==> src/rtl/btn_cond_pkg.sv <==
// rtl/btn_cond_pkg.sv - shared debounce state encodings and default timing constants
package btn_cond_pkg;

    // Debounce FSM state encoding; W_* are the "waiting to confirm" states
    typedef enum logic [1:0] {
        S_LO = 2'b00,
        W_HI = 2'b01,
        S_HI = 2'b11,
        W_LO = 2'b10
    } deb_state_t;

    // Default timing, also reused by the counter-stage benches
    localparam int DEF_SYNC_STAGES   = 2;
    localparam int DEF_DEB_CYCLES    = 16;
    localparam int DEF_REPEAT_DELAY  = 64;
    localparam int DEF_REPEAT_PERIOD = 16;

endpackage

==> src/rtl/btn_cond_sync_ff.sv <==
// rtl/btn_cond_sync_ff.sv - parameterised flop-chain synchronizer, clears to 0
module btn_cond_sync_ff #(
    parameter int STAGES = 2
) (
    input  logic clk,
    input  logic rst,
    input  logic d,
    output logic q
);

    logic [STAGES-1:0] chain;

    // Shift the asynchronous level through the chain; only the last stage is used
    always_ff @(posedge clk) begin
        if (rst) begin
            chain <= '0;
        end else begin
            chain <= {chain[STAGES-2:0], d};
        end
    end

    assign q = chain[STAGES-1];

endmodule

==> src/rtl/btn_cond.sv <==
// rtl/btn_cond.sv - button conditioner: synchronizer, debounce FSM, rise/fall pulses (auto-repeat under BTN_COND_AUTOREPEAT_EN)
module btn_cond
    import btn_cond_pkg::*;
#(
    parameter int SYNC_STAGES   = DEF_SYNC_STAGES,
    parameter int DEB_CYCLES    = DEF_DEB_CYCLES,
    parameter int REPEAT_DELAY  = DEF_REPEAT_DELAY,
    parameter int REPEAT_PERIOD = DEF_REPEAT_PERIOD
) (
    input  logic clk,
    input  logic rst,
    input  logic btn_in,
    output logic x,
    output logic x_rise,
    output logic x_fall
);

    localparam int CW = $clog2(DEB_CYCLES) + 1;
    localparam logic [CW-1:0] CNT_LAST = CW'(DEB_CYCLES - 1);
    localparam logic [CW-1:0] CNT_MAX  = {CW{1'b1}};

    // Out-of-range configurations are rejected at elaboration
    if (SYNC_STAGES < 2 || SYNC_STAGES > 4 || DEB_CYCLES < 2 ||
        REPEAT_DELAY < 1 || REPEAT_PERIOD < 1) begin : g_param_err
        $error("btn_cond: illegal parameter value");
    end

    logic          s;
    deb_state_t    state;
    logic [CW-1:0] cnt;
    logic          repeat_pulse;
    logic          in_hold;

    btn_cond_sync_ff #(
        .STAGES (SYNC_STAGES)
    ) u_sync (
        .clk (clk),
        .rst (rst),
        .d   (btn_in),
        .q   (s)
    );

    // Debounce FSM: a new level is accepted only after DEB_CYCLES identical samples
    always_ff @(posedge clk) begin
        if (rst) begin
            state  <= S_LO;
            cnt    <= '0;
            x      <= 1'b0;
            x_rise <= 1'b0;
            x_fall <= 1'b0;
        end else begin
            x_rise <= 1'b0;
            x_fall <= 1'b0;
            case (state)
                S_LO: begin
                    if (s) begin
                        state <= W_HI;
                        cnt   <= CW'(1);
                    end
                end
                W_HI: begin
                    if (!s) begin
                        state <= S_LO;
                        cnt   <= '0;
                    end else if (cnt == CNT_LAST) begin
                        state  <= S_HI;
                        cnt    <= '0;
                        x      <= 1'b1;
                        x_rise <= 1'b1;
                    end else if (cnt != CNT_MAX) begin
                        cnt <= cnt + CW'(1);
                    end
                end
                S_HI: begin
                    if (!s) begin
                        state <= W_LO;
                        cnt   <= CW'(1);
                    end else begin
                        x_rise <= repeat_pulse;
                    end
                end
                W_LO: begin
                    if (s) begin
                        state <= S_HI;
                        cnt   <= '0;
                    end else if (cnt == CNT_LAST) begin
                        state  <= S_LO;
                        cnt    <= '0;
                        x      <= 1'b0;
                        x_fall <= 1'b1;
                    end else if (cnt != CNT_MAX) begin
                        cnt <= cnt + CW'(1);
                    end
                end
                default: begin
                    state <= S_LO;
                    cnt   <= '0;
                    x     <= 1'b0;
                end
            endcase
        end
    end

    // Staying in S_HI with s still high is the only case that can auto-repeat
    assign in_hold = (state == S_HI) && s;

`ifdef BTN_COND_AUTOREPEAT_EN
    localparam int RW = $clog2(REPEAT_DELAY + REPEAT_PERIOD) + 1;
    localparam logic [RW-1:0] REP_FIRST = RW'(REPEAT_DELAY);
    localparam logic [RW-1:0] REP_NEXT  = RW'(REPEAT_DELAY + REPEAT_PERIOD);

    logic [RW-1:0] rep_cnt;
    logic [RW-1:0] rep_inc;

    assign rep_inc      = rep_cnt + RW'(1);
    assign repeat_pulse = in_hold && ((rep_inc == REP_FIRST) || (rep_inc == REP_NEXT));

    // Cycles since S_HI entry; folds back to REPEAT_DELAY so later pulses recur every REPEAT_PERIOD
    always_ff @(posedge clk) begin
        if (rst || !in_hold) begin
            rep_cnt <= '0;
        end else if (rep_inc == REP_NEXT) begin
            rep_cnt <= REP_FIRST;
        end else begin
            rep_cnt <= rep_inc;
        end
    end
`else
    assign repeat_pulse = 1'b0 & in_hold;
`endif

endmodule
==> config.mk <==
export PLATFORM = ihp-sg13g2
export DESIGN_NAME = btn_cond
export DESIGN_NICKNAME = d
export VERILOG_FILES = /design/src/rtl/btn_cond_pkg.sv /design/src/rtl/btn_cond_sync_ff.sv /design/src/rtl/btn_cond.sv
export SDC_FILE = /design/constraint.sdc
export NUM_CORES = 1
export LEC_CHECK = 0
export ABC_AREA = 1
export CELL_PAD_IN_SITES_DETAIL_PLACEMENT = 1
export CELL_PAD_IN_SITES_GLOBAL_PLACEMENT = 2
export CORE_AREA = 35 35 98 101
export DETAILED_ROUTE_END_ITERATION = 12
export DIE_AREA = 0 0 133 136
export DONT_BUFFER_PORTS = 1
export PLACE_DENSITY = 0.62
export SLEW_MARGIN = 30
export SYNTH_ARGS = -nofsm -noshare
export SYNTH_HDL_FRONTEND = slang
export SYNTH_SLANG_ARGS = --single-unit
==> constraint.sdc <==
create_clock -name clk -period 1.7 [get_ports clk]
set_clock_uncertainty 0.2 [all_clocks]
set_input_delay 0.085 -clock clk [delete_from_list [all_inputs] [get_ports clk]]
set_output_delay 0.085 -clock clk [all_outputs]
set_load 0.02 [all_outputs]
Yosys cells after proc, flatten, opt, wreduce, memory -nomap -nowiden

Cells that the tools add are included.

Word-level logic and storage cells: 50
Register bits after elaboration: 12
Output and inout port bits: 3
Input port bits: 3

Multiplexer cells: 20
Add/subtract/negate cells: 1
Bitwise logic cells: 3
Reduce and logical (&&, ||, !) cells: 7
Equal/unequal tests: 13

Operators by type and width:

| kind                                                             | count |
|---|---|
| 5-bit 2-to-1 mux                                                 | 6 |
| 5-bit one-hot mux with 4 select lines                            | 1 |
| 2-bit 2-to-1 mux                                                 | 6 |
| 2-bit != test (second input constant)                            | 4 |
| 2-bit one-hot mux with 4 select lines                            | 1 |
| 3-bit OR reduction                                               | 2 |
| 5-bit by 1-bit adder with 5-bit output (second input constant)   | 1 |
| 5-bit by 4-bit == test with 1-bit output (second input constant) | 1 |
| 1-bit 2-to-1 mux                                                 | 5 |
| 5-bit != test (second input constant)                            | 1 |
| 5-bit AND reduction                                              | 1 |
| 2-bit == test (second input constant)                            | 2 |
| 2-bit by 1-bit != test with 1-bit output (second input constant) | 2 |
| 4-bit AND reduction                                              | 1 |
| 3-bit by 2-bit != test with 1-bit output (second input constant) | 1 |
| 3-bit != test (second input constant)                            | 1 |
| 1-bit NOT                                                        | 3 |
| 2-bit by 1-bit == test with 1-bit output (second input constant) | 1 |
| 2-bit zero test                                                  | 1 |
| 1-bit one-hot mux with 2 select lines                            | 1 |
| 2-bit AND reduction                                              | 1 |
| 2-bit nonzero test                                               | 1 |

Logic depth before layout (Yosys ltp)

Gate-level depths: netlist (run 1).

Depth in word-level cells: 5
Depth in mapped cells: 6
Gate-level depth less buffers: 6

By module

From an unflattened synthesis (run 1), not the netlist that was laid out.

Cells, all modules: 70
Area, all modules: 1085.0 µm²

By module, submodules not included:

| module           | instances | sequential area each (µm²) | area an instance (µm²) | cells an instance |
|---|---|---|---|---|
| btn_cond         | 1         | 489.9                      | 943.5                  | 63 |
| btn_cond_sync_ff | 1         | 98.0                       | 141.5                  | 7 |

Worst setup path before layout (run 1)

No wires, ideal clock.

Path type: reg2reg
From: register state[1]
To: register cnt[3]
Required time: 1.379 ns
Period minus slack after synthesis: 0.931 ns
Setup slack: 0.769 ns
Setup time: 0.121 ns
Stages on the path, launching flop included: 6
Buffers on the path: 0
Data arrival time: 0.611 ns
Cell sequence: dfrbpq_1 > inv_4 > nor3_1 > nand2b_1 > o21ai_1 > nor2_1

Word-level cells in the longest chain between the ends: 3
Elaborated cells between the ends (all ways): 8
Classes of those cells: eq/ne: 5; mux: 1; reduce/logical: 2

Ends and longest elaborated chain:

| item                                                                                | line           | RTL |
|---|---|---|
| from (decl)                                                                         | btn_cond.sv:29 | `deb_state_t state;` |
| from (signal assigned)                                                              | btn_cond.sv:46 | `state <= S_LO;` |
| from (signal assigned)                                                              | btn_cond.sv:57 | `state <= W_HI;` |
| from (signal assigned)                                                              | btn_cond.sv:63 | `state <= S_LO;` |
| 2-bit == test or 2-bit zero test (tied branches)                                    | btn_cond.sv:54 | `case (state)` |
| 2-bit != test (no line) or 2-bit by 1-bit != test with 1-bit output (tied branches) | --             |  |
| 2-bit AND reduction (no line)                                                       | --             |  |
| to (signal assigned)                                                                | btn_cond.sv:71 | `cnt <= cnt + CW'(1);` |
| to (signal assigned)                                                                | btn_cond.sv:92 | `cnt <= cnt + CW'(1);` |
| to (decl)                                                                           | btn_cond.sv:30 | `logic [CW-1:0] cnt;` |

Parallel ways exist; a longest one is shown, timed or not.
A chain may end at the register's enable or synchronous reset.

Final worst setup path (run 1)

From: register cnt[1]
To: register x

Word-level cells in the longest chain between the ends: 3
Elaborated cells between the ends (all ways): 4
Classes of those cells: eq/ne: 3; reduce/logical: 1

Ends and longest elaborated chain:

| item                                       | line                           | RTL |
|---|---|---|
| 5-bit by 4-bit == test with 1-bit output * | btn_cond.sv:65, btn_cond.sv:86 |  |
| 2-bit != test (no line)                    | --                             |  |
| 5-bit AND reduction (no line) *            | --                             |  |
| to (signal assigned)                       | btn_cond.sv:68                 | `x <= 1'b1;` |
| to (signal assigned)                       | btn_cond.sv:89                 | `x <= 1'b0;` |
| to (signal assigned)                       | btn_cond.sv:98                 | `x <= 1'b0;` |
| to (decl)                                  | btn_cond.sv:13                 | `output logic x,` |

Mark *: on every way between the ends. The rest lies on a longest branch, timed or not.

==> out/metrics.cfg, run 1 <==
[run_status]
outcome=complete, no violations

[finish]
area_growth_pct=13.2
drive_gt1_frac=0.110
fillCellCount=289
n_antenna_cell=0
fin_nets=87
stdcell_count=82
stdcell_area_sq_um=1200
multi_input_area_sq_um=421
register_area_sq_um=588

[hold_path]
min_path_type=reg2reg

[power_and_ir_drop]
power.internal_uw=426
power_frac_seq=0.780
comb_power_share=0.036
p_leak_uw=0.158
vdd.ir_drop.worst_mv=2.06
clkPwrFrac=0.184
power_density_nw_per_um2=412
p_sw_uw=68.7
p_sw_frac=0.139

[sta]
timing.final.ws_setup_ps=639
worst_pin_slew_ps=167
drv_fanout=0
slew_viol_final=0
fmax_mhz=943
fin_tns_setup_ps=0
period_minus_slack_ps=1060
rsz0062_at_grt=no
hold_viol=0
slew_headroom=0.933
setup_violations=0
period_share=0.624

[worst_setup_path]
cp_max_fo=4
cp_data_required_time_ps=1560
cpPeakStageDelay_ps=240
slowest_stage=dfrbpq_1
critPathBufInv=0
crit_family=simple AND/OR/NAND/NOR gates
cp-end-kind=flop
crit_chain=nand3_1 > nor3_2 > nand3b_1 > nand2_1
worstPathArrival_ps=920
worstSetupPathType=reg2reg
cp-start-kind=flop

[cts]
clock-sinks=12
clock_latency_ps=170
clockBufferDepth=2
postCtsSetupBuffers=0
cts_hold_buf=2
path_clk_slew_ps=70
cts_root_buffer=buf_2
cts_resized=0
numCtsBuffers=3
cts_tree=done
h-tree-depth=1

[placement]
placed_area_sq_um=1140
hpwl_um=1400
port_buffers=0
place.gp.congestion=0.466
pre_cts_ws_ps=627
place_inst=77

[yosys]
synth_most_common_cell=nand2_1
ys_ff_latch=12
synthTopCellsByCount=nand2_1 (14), dfrbpq_1 (12), nand3_1 (6)
netlist_area_sq_um=1060
yosys-top-cells-area=dfrbpq_1 (55%), nand2_1 (9.6%), nand3_1 (5.1%)
synth_area_per_cell_sq_um=16.1
syn_inst=66
synth_area_leader_cell=dfrbpq_1
netlist-cell-type-count=20
synth-seq-area-share=0.554
synthFlopType=dfrbpq_1
ys_warn_count=1
synth_top_cell_area_share=0.554

[floorplan]
core_region_area_sq_um=3800
die-area_sq_um=18100
io_pins=6
rows=16
taps=0
initial_core_util=0.279
die_h_um=136
die_x_um=133

[global_routing]
grtUsageTotal=0.0146
grt_max_degree=9
first_global_vias=479
antenna_found_initial=0
grt-ovfl-total=0
grt_pass1_wl_um=2890

[route]
drt-initial-drc-count=2
antenna_left=0
dr.pass1.iters=2
vias=416
drc=0
viasPerCell=5.07
routed_wl_um=1730
routedWlPerCell_um=21.1

[flow_run]
cap_violations=0

==> worst paths after layout <==
kind	to	slack (ps)	cells after the start	from
worst max-delay path	x	640	4	cnt[1]
worst min register to register	u_sync.chain[1]	70	1	u_sync.chain[0]
worst max register to register	x	640	4	cnt[1]
worst min-delay path	u_sync.chain[1]	70	1	u_sync.chain[0]
==> kinds of logic after synthesis <==
family | synth area share
buf+inv | 0.0427
other cells | 0.00684
simple gates | 0.296
xor+xnor | 0.0410
flops | 0.554
compound gates | 0.0598
==> cell type report <==
class,count,share of cell area
clock buffer,3,0.0227
tie,12,0.0725
multi-input combinational,46,0.350
inverter,7,0.0378
timing repair buffer,2,0.0272
sequential,12,0.489
==> metrics by stage <==
stage | power (uW) | hold WS, ps | utilization
detailed placement | 407 | -52.9 | 0.300
global placement | 407 | -55.0 | 0.300
finish | 495 | 71.0 | 0.316
global route | 512 | 88.8 | 0.316
CTS | 502 | 77.6 | 0.316
floorplan | 404 | -62.3 | -
==> metal layers <==
layer,track usage,vias to the layer above,wire [um]
Metal1,-,242,-
Metal2,0.0312,174,858
Metal5,0,-,0
Metal3,0.0276,0,874
Metal4,0,0,0
==> state kept, by name, indices dropped and copies added, names as in the netlist <==
name	count
x_fall	1
state	2
x_rise	1
cnt	5
u_sync.chain	2
x	1
==> power groups by stage <==
stage,registers [uW],clock network (uW),logic (uW)
floorplan,393,0,11.4
global placement,393,0,13.5
detailed placement,393,0,13.6
CTS,385,98.8,18.1
global route,384,106,21.0
finish,386,91.0,17.8
==> worst reg2reg max path, stage delays in order, from the launching register on <==
cell      delay [ps]
dfrbpq_1         240
nand3_1          150
nor3_2           160
nand3b_1         140
nand2_1           60
==> cells in the final DEF (no fill, tap or decap), drive strengths merged <==
| master | netlist | layout |
|---|---|---|
| xnor2 | 1 | 1 |
| nor2 | 4 | 4 |
| inv | 7 | 7 |
| tiehi | 1 | 12 |
| xor2 | 2 | 2 |
| nand2b | 3 | 3 |
| dlygate4sd3 | 0 | 2 |
| nor3 | 2 | 2 |
| buf | 0 | 3 |
| a21oi | 5 | 5 |
| nor2b | 3 | 3 |
| nand4 | 1 | 1 |
| nand2 | 16 | 16 |
| nand3 | 6 | 6 |
| dfrbpq | 12 | 12 |
| nand3b | 1 | 1 |
| o21ai | 2 | 2 |
(Power assumes the default switching activity.)
==> inputs of run 2 (changes only) <==
- clock period: 1.7 -> 1.05 ns (I/O delays scaled with it)
==> out/metrics.cfg, run 2 (synthesis gave the netlist of run 1 again) <==
[run_status]
outcome=complete, no violations

[route]
antenna_left=0
dr.pass1.iters=4
viasPerCell=5.13
routedWlPerCell_um=20.3
vias=477
drc=0
drt-initial-drc-count=16
routed_wl_um=1890

[sta]
period_minus_slack_ps=1010
hold_viol=0
slew_viol_final=0
setup_violations=0
slew_headroom=0.925
drv_fanout=0
fmax_mhz=991
worst_pin_slew_ps=189
rsz0062_at_grt=yes
hold_slack_ps=77.7
period_share=0.961

[global_routing]
grt_max_degree=9
antenna_found_initial=0
grt-ovfl-total=0
grt_pass1_wl_um=3000
grtUsageTotal=0.0153
first_global_vias=523

[power_and_ir_drop]
p_total_uw=813
p_leak_uw=0.150
vdd.ir_drop.worst_mv=2.02
power_density_nw_per_um2=621

[floorplan]
io_pins=6
core_region_area_sq_um=3800
die-area_sq_um=18100
rows=16
initial_core_util=0.279
die_x_um=133
die_h_um=136
taps=0

[placement]
place_inst=83
port_buffers=0
place.gp.congestion=0.466
hpwl_um=1460

[finish]
layout_commonest_cell=nand2_1
area_growth_pct=23.4
final_cell_mix=nand2_1 (13), tiehi (12), buf_1 (10)
largestRegisters=cnt x5, state x2, u_sync.chain x2
n_antenna_cell=0
fin_util=0.344
top_register=cnt
largest_register_ffs=5
stdcell_count=93
fin_nets=98
fillCellCount=291
drive_gt1_frac=0.204

[cts]
path_clk_slew_ps=70
cts_tree=done
clock-sinks=12
clock_latency_ps=170
numCtsBuffers=3
cts_root_buffer=buf_2
h-tree-depth=1
clockBufferDepth=2

[worst_setup_path]
worstPathArrival_ps=870
startpoint=cnt[0]
cp_max_fo=4
ff2ff_setup_slack_ps=40
cp_data_required_time_ps=910
cp-start-kind=flop
worstSetupPathType=reg2reg
endpoint=x_rise
r2r-end=x_rise
reg2regPathDepth=4
cp-end-kind=flop
rr_startpoint=cnt[0]

[hold_path]
hold_path_depth=1
min_path_type=reg2reg

[flow_run]
cap_violations=0

==> run 2: metal layers <==
layer	part of all wire	vias up	wire (um)	track usage
Metal1	-	265	-	-
Metal2	0.52	206	979	0.0360
Metal3	0.46	6	865	0.0264
Metal4	0.023	0	44	0
Metal5	0	-	0	0
==> run 2: stage by stage <==
step / cell area, sq um / TNS [ps] / worst slack (ps)
after detailed placement: 1180 / 0 / 24.3
after global placement: 1180 / 0 / 36.8
after floorplan: 1140 / 0 / 119
after global routing: 1310 / -126 / -35.7
after CTS: 1250 / 0 / 1.23
final: 1310 / 0 / 40.5
==> run 2: how the worst min path moves through the flow <==
stage / startpoint / endpoint
after floorplan: rst / cnt[1]
after global placement: rst / u_sync.chain[0]
after CTS: u_sync.chain[0] / u_sync.chain[1]
after global routing: u_sync.chain[0] / u_sync.chain[1]
after detailed placement: rst / u_sync.chain[0]
final: u_sync.chain[0] / u_sync.chain[1]
==> run 2: timing repair <==
action / CTS / global route
hold endpoints to repair: 12 / 0
setup buffers: 1 / 4
resized for setup: 1 / 8
endpoints found under the setup margin: 1 / 9
pin swaps: 1 / 7
hold buffers: 2 / 0
==> run 2: worst max-delay path, cell delays in order, from the launching register on <==
cell and delay (ps):
dfrbpq_2 210, nand3_1 130, nor3_2 170, nand3b_1 140, inv_1 50
==> run 2: report_power, final <==
group          internal [uW]  total (uW)  switching, uW
clock network           57.4         153           95.5
logic                   14.8        34.3           19.4
registers                622         626           3.81
==> run 2: layout make-up <==
cell class	instances	area [sq um]	share of cell area
Tie cell	12	87.1	0.0665
Timing Repair Buffer	13	114	0.0873
Inverter	7	45.4	0.0346
Multi-Input combinational cell	46	437	0.334
Clock buffer	3	27.2	0.0208
Sequential cell	12	599	0.457
==> inputs of run 3 (changes only) <==
- SETUP_SLACK_MARGIN: not set -> 0.15
==> out/metrics.cfg, run 3 (synthesis gave the netlist of run 1 again) <==
[run_status]
outcome=complete, no violations

[global_routing]
grt-ovfl-total=0
grt_pass1_wl_um=3030
antenna_found_initial=0
first_global_vias=499
grt_max_degree=8
grtUsageTotal=0.0155

[route]
drt-initial-drc-count=17
routed_wl_um=1920
vias=458
dr.pass1.iters=4
viasPerCell=4.77
routedWlPerCell_um=20.0
antenna_left=0
drc=0

[flow_run]
cap_violations=0

[sta]
slew_viol_final=0
slew_headroom=0.936
setup_violations=0
worst_pin_slew_ps=161
period_minus_slack_ps=1010
rsz0062_at_grt=yes
hold_slack_ps=71.0
hold_viol=0
drv_fanout=0
fmax_mhz=990
period_share=0.962

[finish]
stdcell_count=96
layout_commonest_cell=buf_1
fillCellCount=284
largest_register_ffs=5
n_antenna_cell=0
fin_util=0.357
drive_gt1_frac=0.229
final_cell_mix=buf_1 (13), tiehi (12), nand2_1 (11)
fin_nets=100
top_register=cnt
largestRegisters=cnt x5, state x2, u_sync.chain x2
area_growth_pct=27.9

[worst_setup_path]
rr_startpoint=cnt[0]
ff2ff_setup_slack_ps=40
cpPeakStageDelay_ps=210
r2r-end=x
cp_data_required_time_ps=920
critPathBufInv=0
cp-end-kind=flop
cp_max_fo=4
worstSetupPathType=reg2reg
cp-start-kind=flop
worstPathArrival_ps=880
crit_chain=nand3_1 > nor3_2 > nand2_1 > nand3_1 > nand2_1
slowest_stage=dfrbpq_2
crit_family=simple AND/OR/NAND/NOR gates
reg2regPathDepth=5

[hold_path]
worstHoldStart=u_sync.chain[0]
hold_path_depth=1
min_path_type=reg2reg
hold_path_end=u_sync.chain[1]

[floorplan]
core_region_area_sq_um=3800
die_h_um=136
die-area_sq_um=18100
rows=16
initial_core_util=0.279
taps=0
die_x_um=133
io_pins=6

[placement]
place.gp.congestion=0.466
port_buffers=0
place_inst=78
hpwl_um=1360

[power_and_ir_drop]
vdd.ir_drop.worst_mv=5.13
p_leak_uw=0.148
p_total_uw=826
power_density_nw_per_um2=608

[cts]
clock_latency_ps=170
numCtsBuffers=3
h-tree-depth=1
path_clk_slew_ps=70
clockBufferDepth=2
cts_tree=done
clock-sinks=12
cts_root_buffer=buf_2

[run 3: metal layers]
metal,up-vias,global-route usage,wire (um)
Metal1,269,-,-
Metal5,-,0,0
Metal2,187,0.0350,1060
Metal4,0,0,10
Metal3,2,0.0278,850
[run 3: timing repair]
| item | 4_1_cts | 5_1_grt |
|---|---|---|
| endpoints found under the setup margin | 9 | 9 |
| setup buffers | 4 | 7 |
| hold buffers | 3 | 0 |
| hold endpoints to repair | 12 | 0 |
| pin swaps | 4 | 6 |
| resized for setup | 0 | 9 |
[run 3: how the worst max path moves through the flow]
stage	startpoint	end	slack, ps	depth (start not counted)
floorplan	cnt[1]	x	150	4
global placement	cnt[1]	x	7	5
detailed placement	cnt[0]	x	8	4
CTS	cnt[0]	x	7	4
global route	cnt[0]	x	-30	5
finish	cnt[0]	x	40	5
[run 3: stage by stage]
step	TNS, ps	setup WS, ps	area (sq um)
final	0	39.9	1360
after detailed placement	0	7.72	1160
after floorplan	0	146	1150
after CTS	0	7.11	1270
after global placement	0	6.90	1160
after global routing	-72.6	-34.2	1360
[run 3: power breakdown]
part	internal [uW]	switching [uW]
Clock	67.8	93.8
Sequential	622	3.61
Combinational	17.7	20.8
[run 3: area by class of cell]
type / count / area [sq um] / share of cell area
multi-input cells: 46 / 455 / 0.336
clock buffers: 4 / 34.5 / 0.0254
tie cells: 12 / 87.1 / 0.0642
repair buffers: 15 / 136 / 0.100
inverters: 7 / 45.4 / 0.0334
flip-flops and latches: 12 / 599 / 0.441
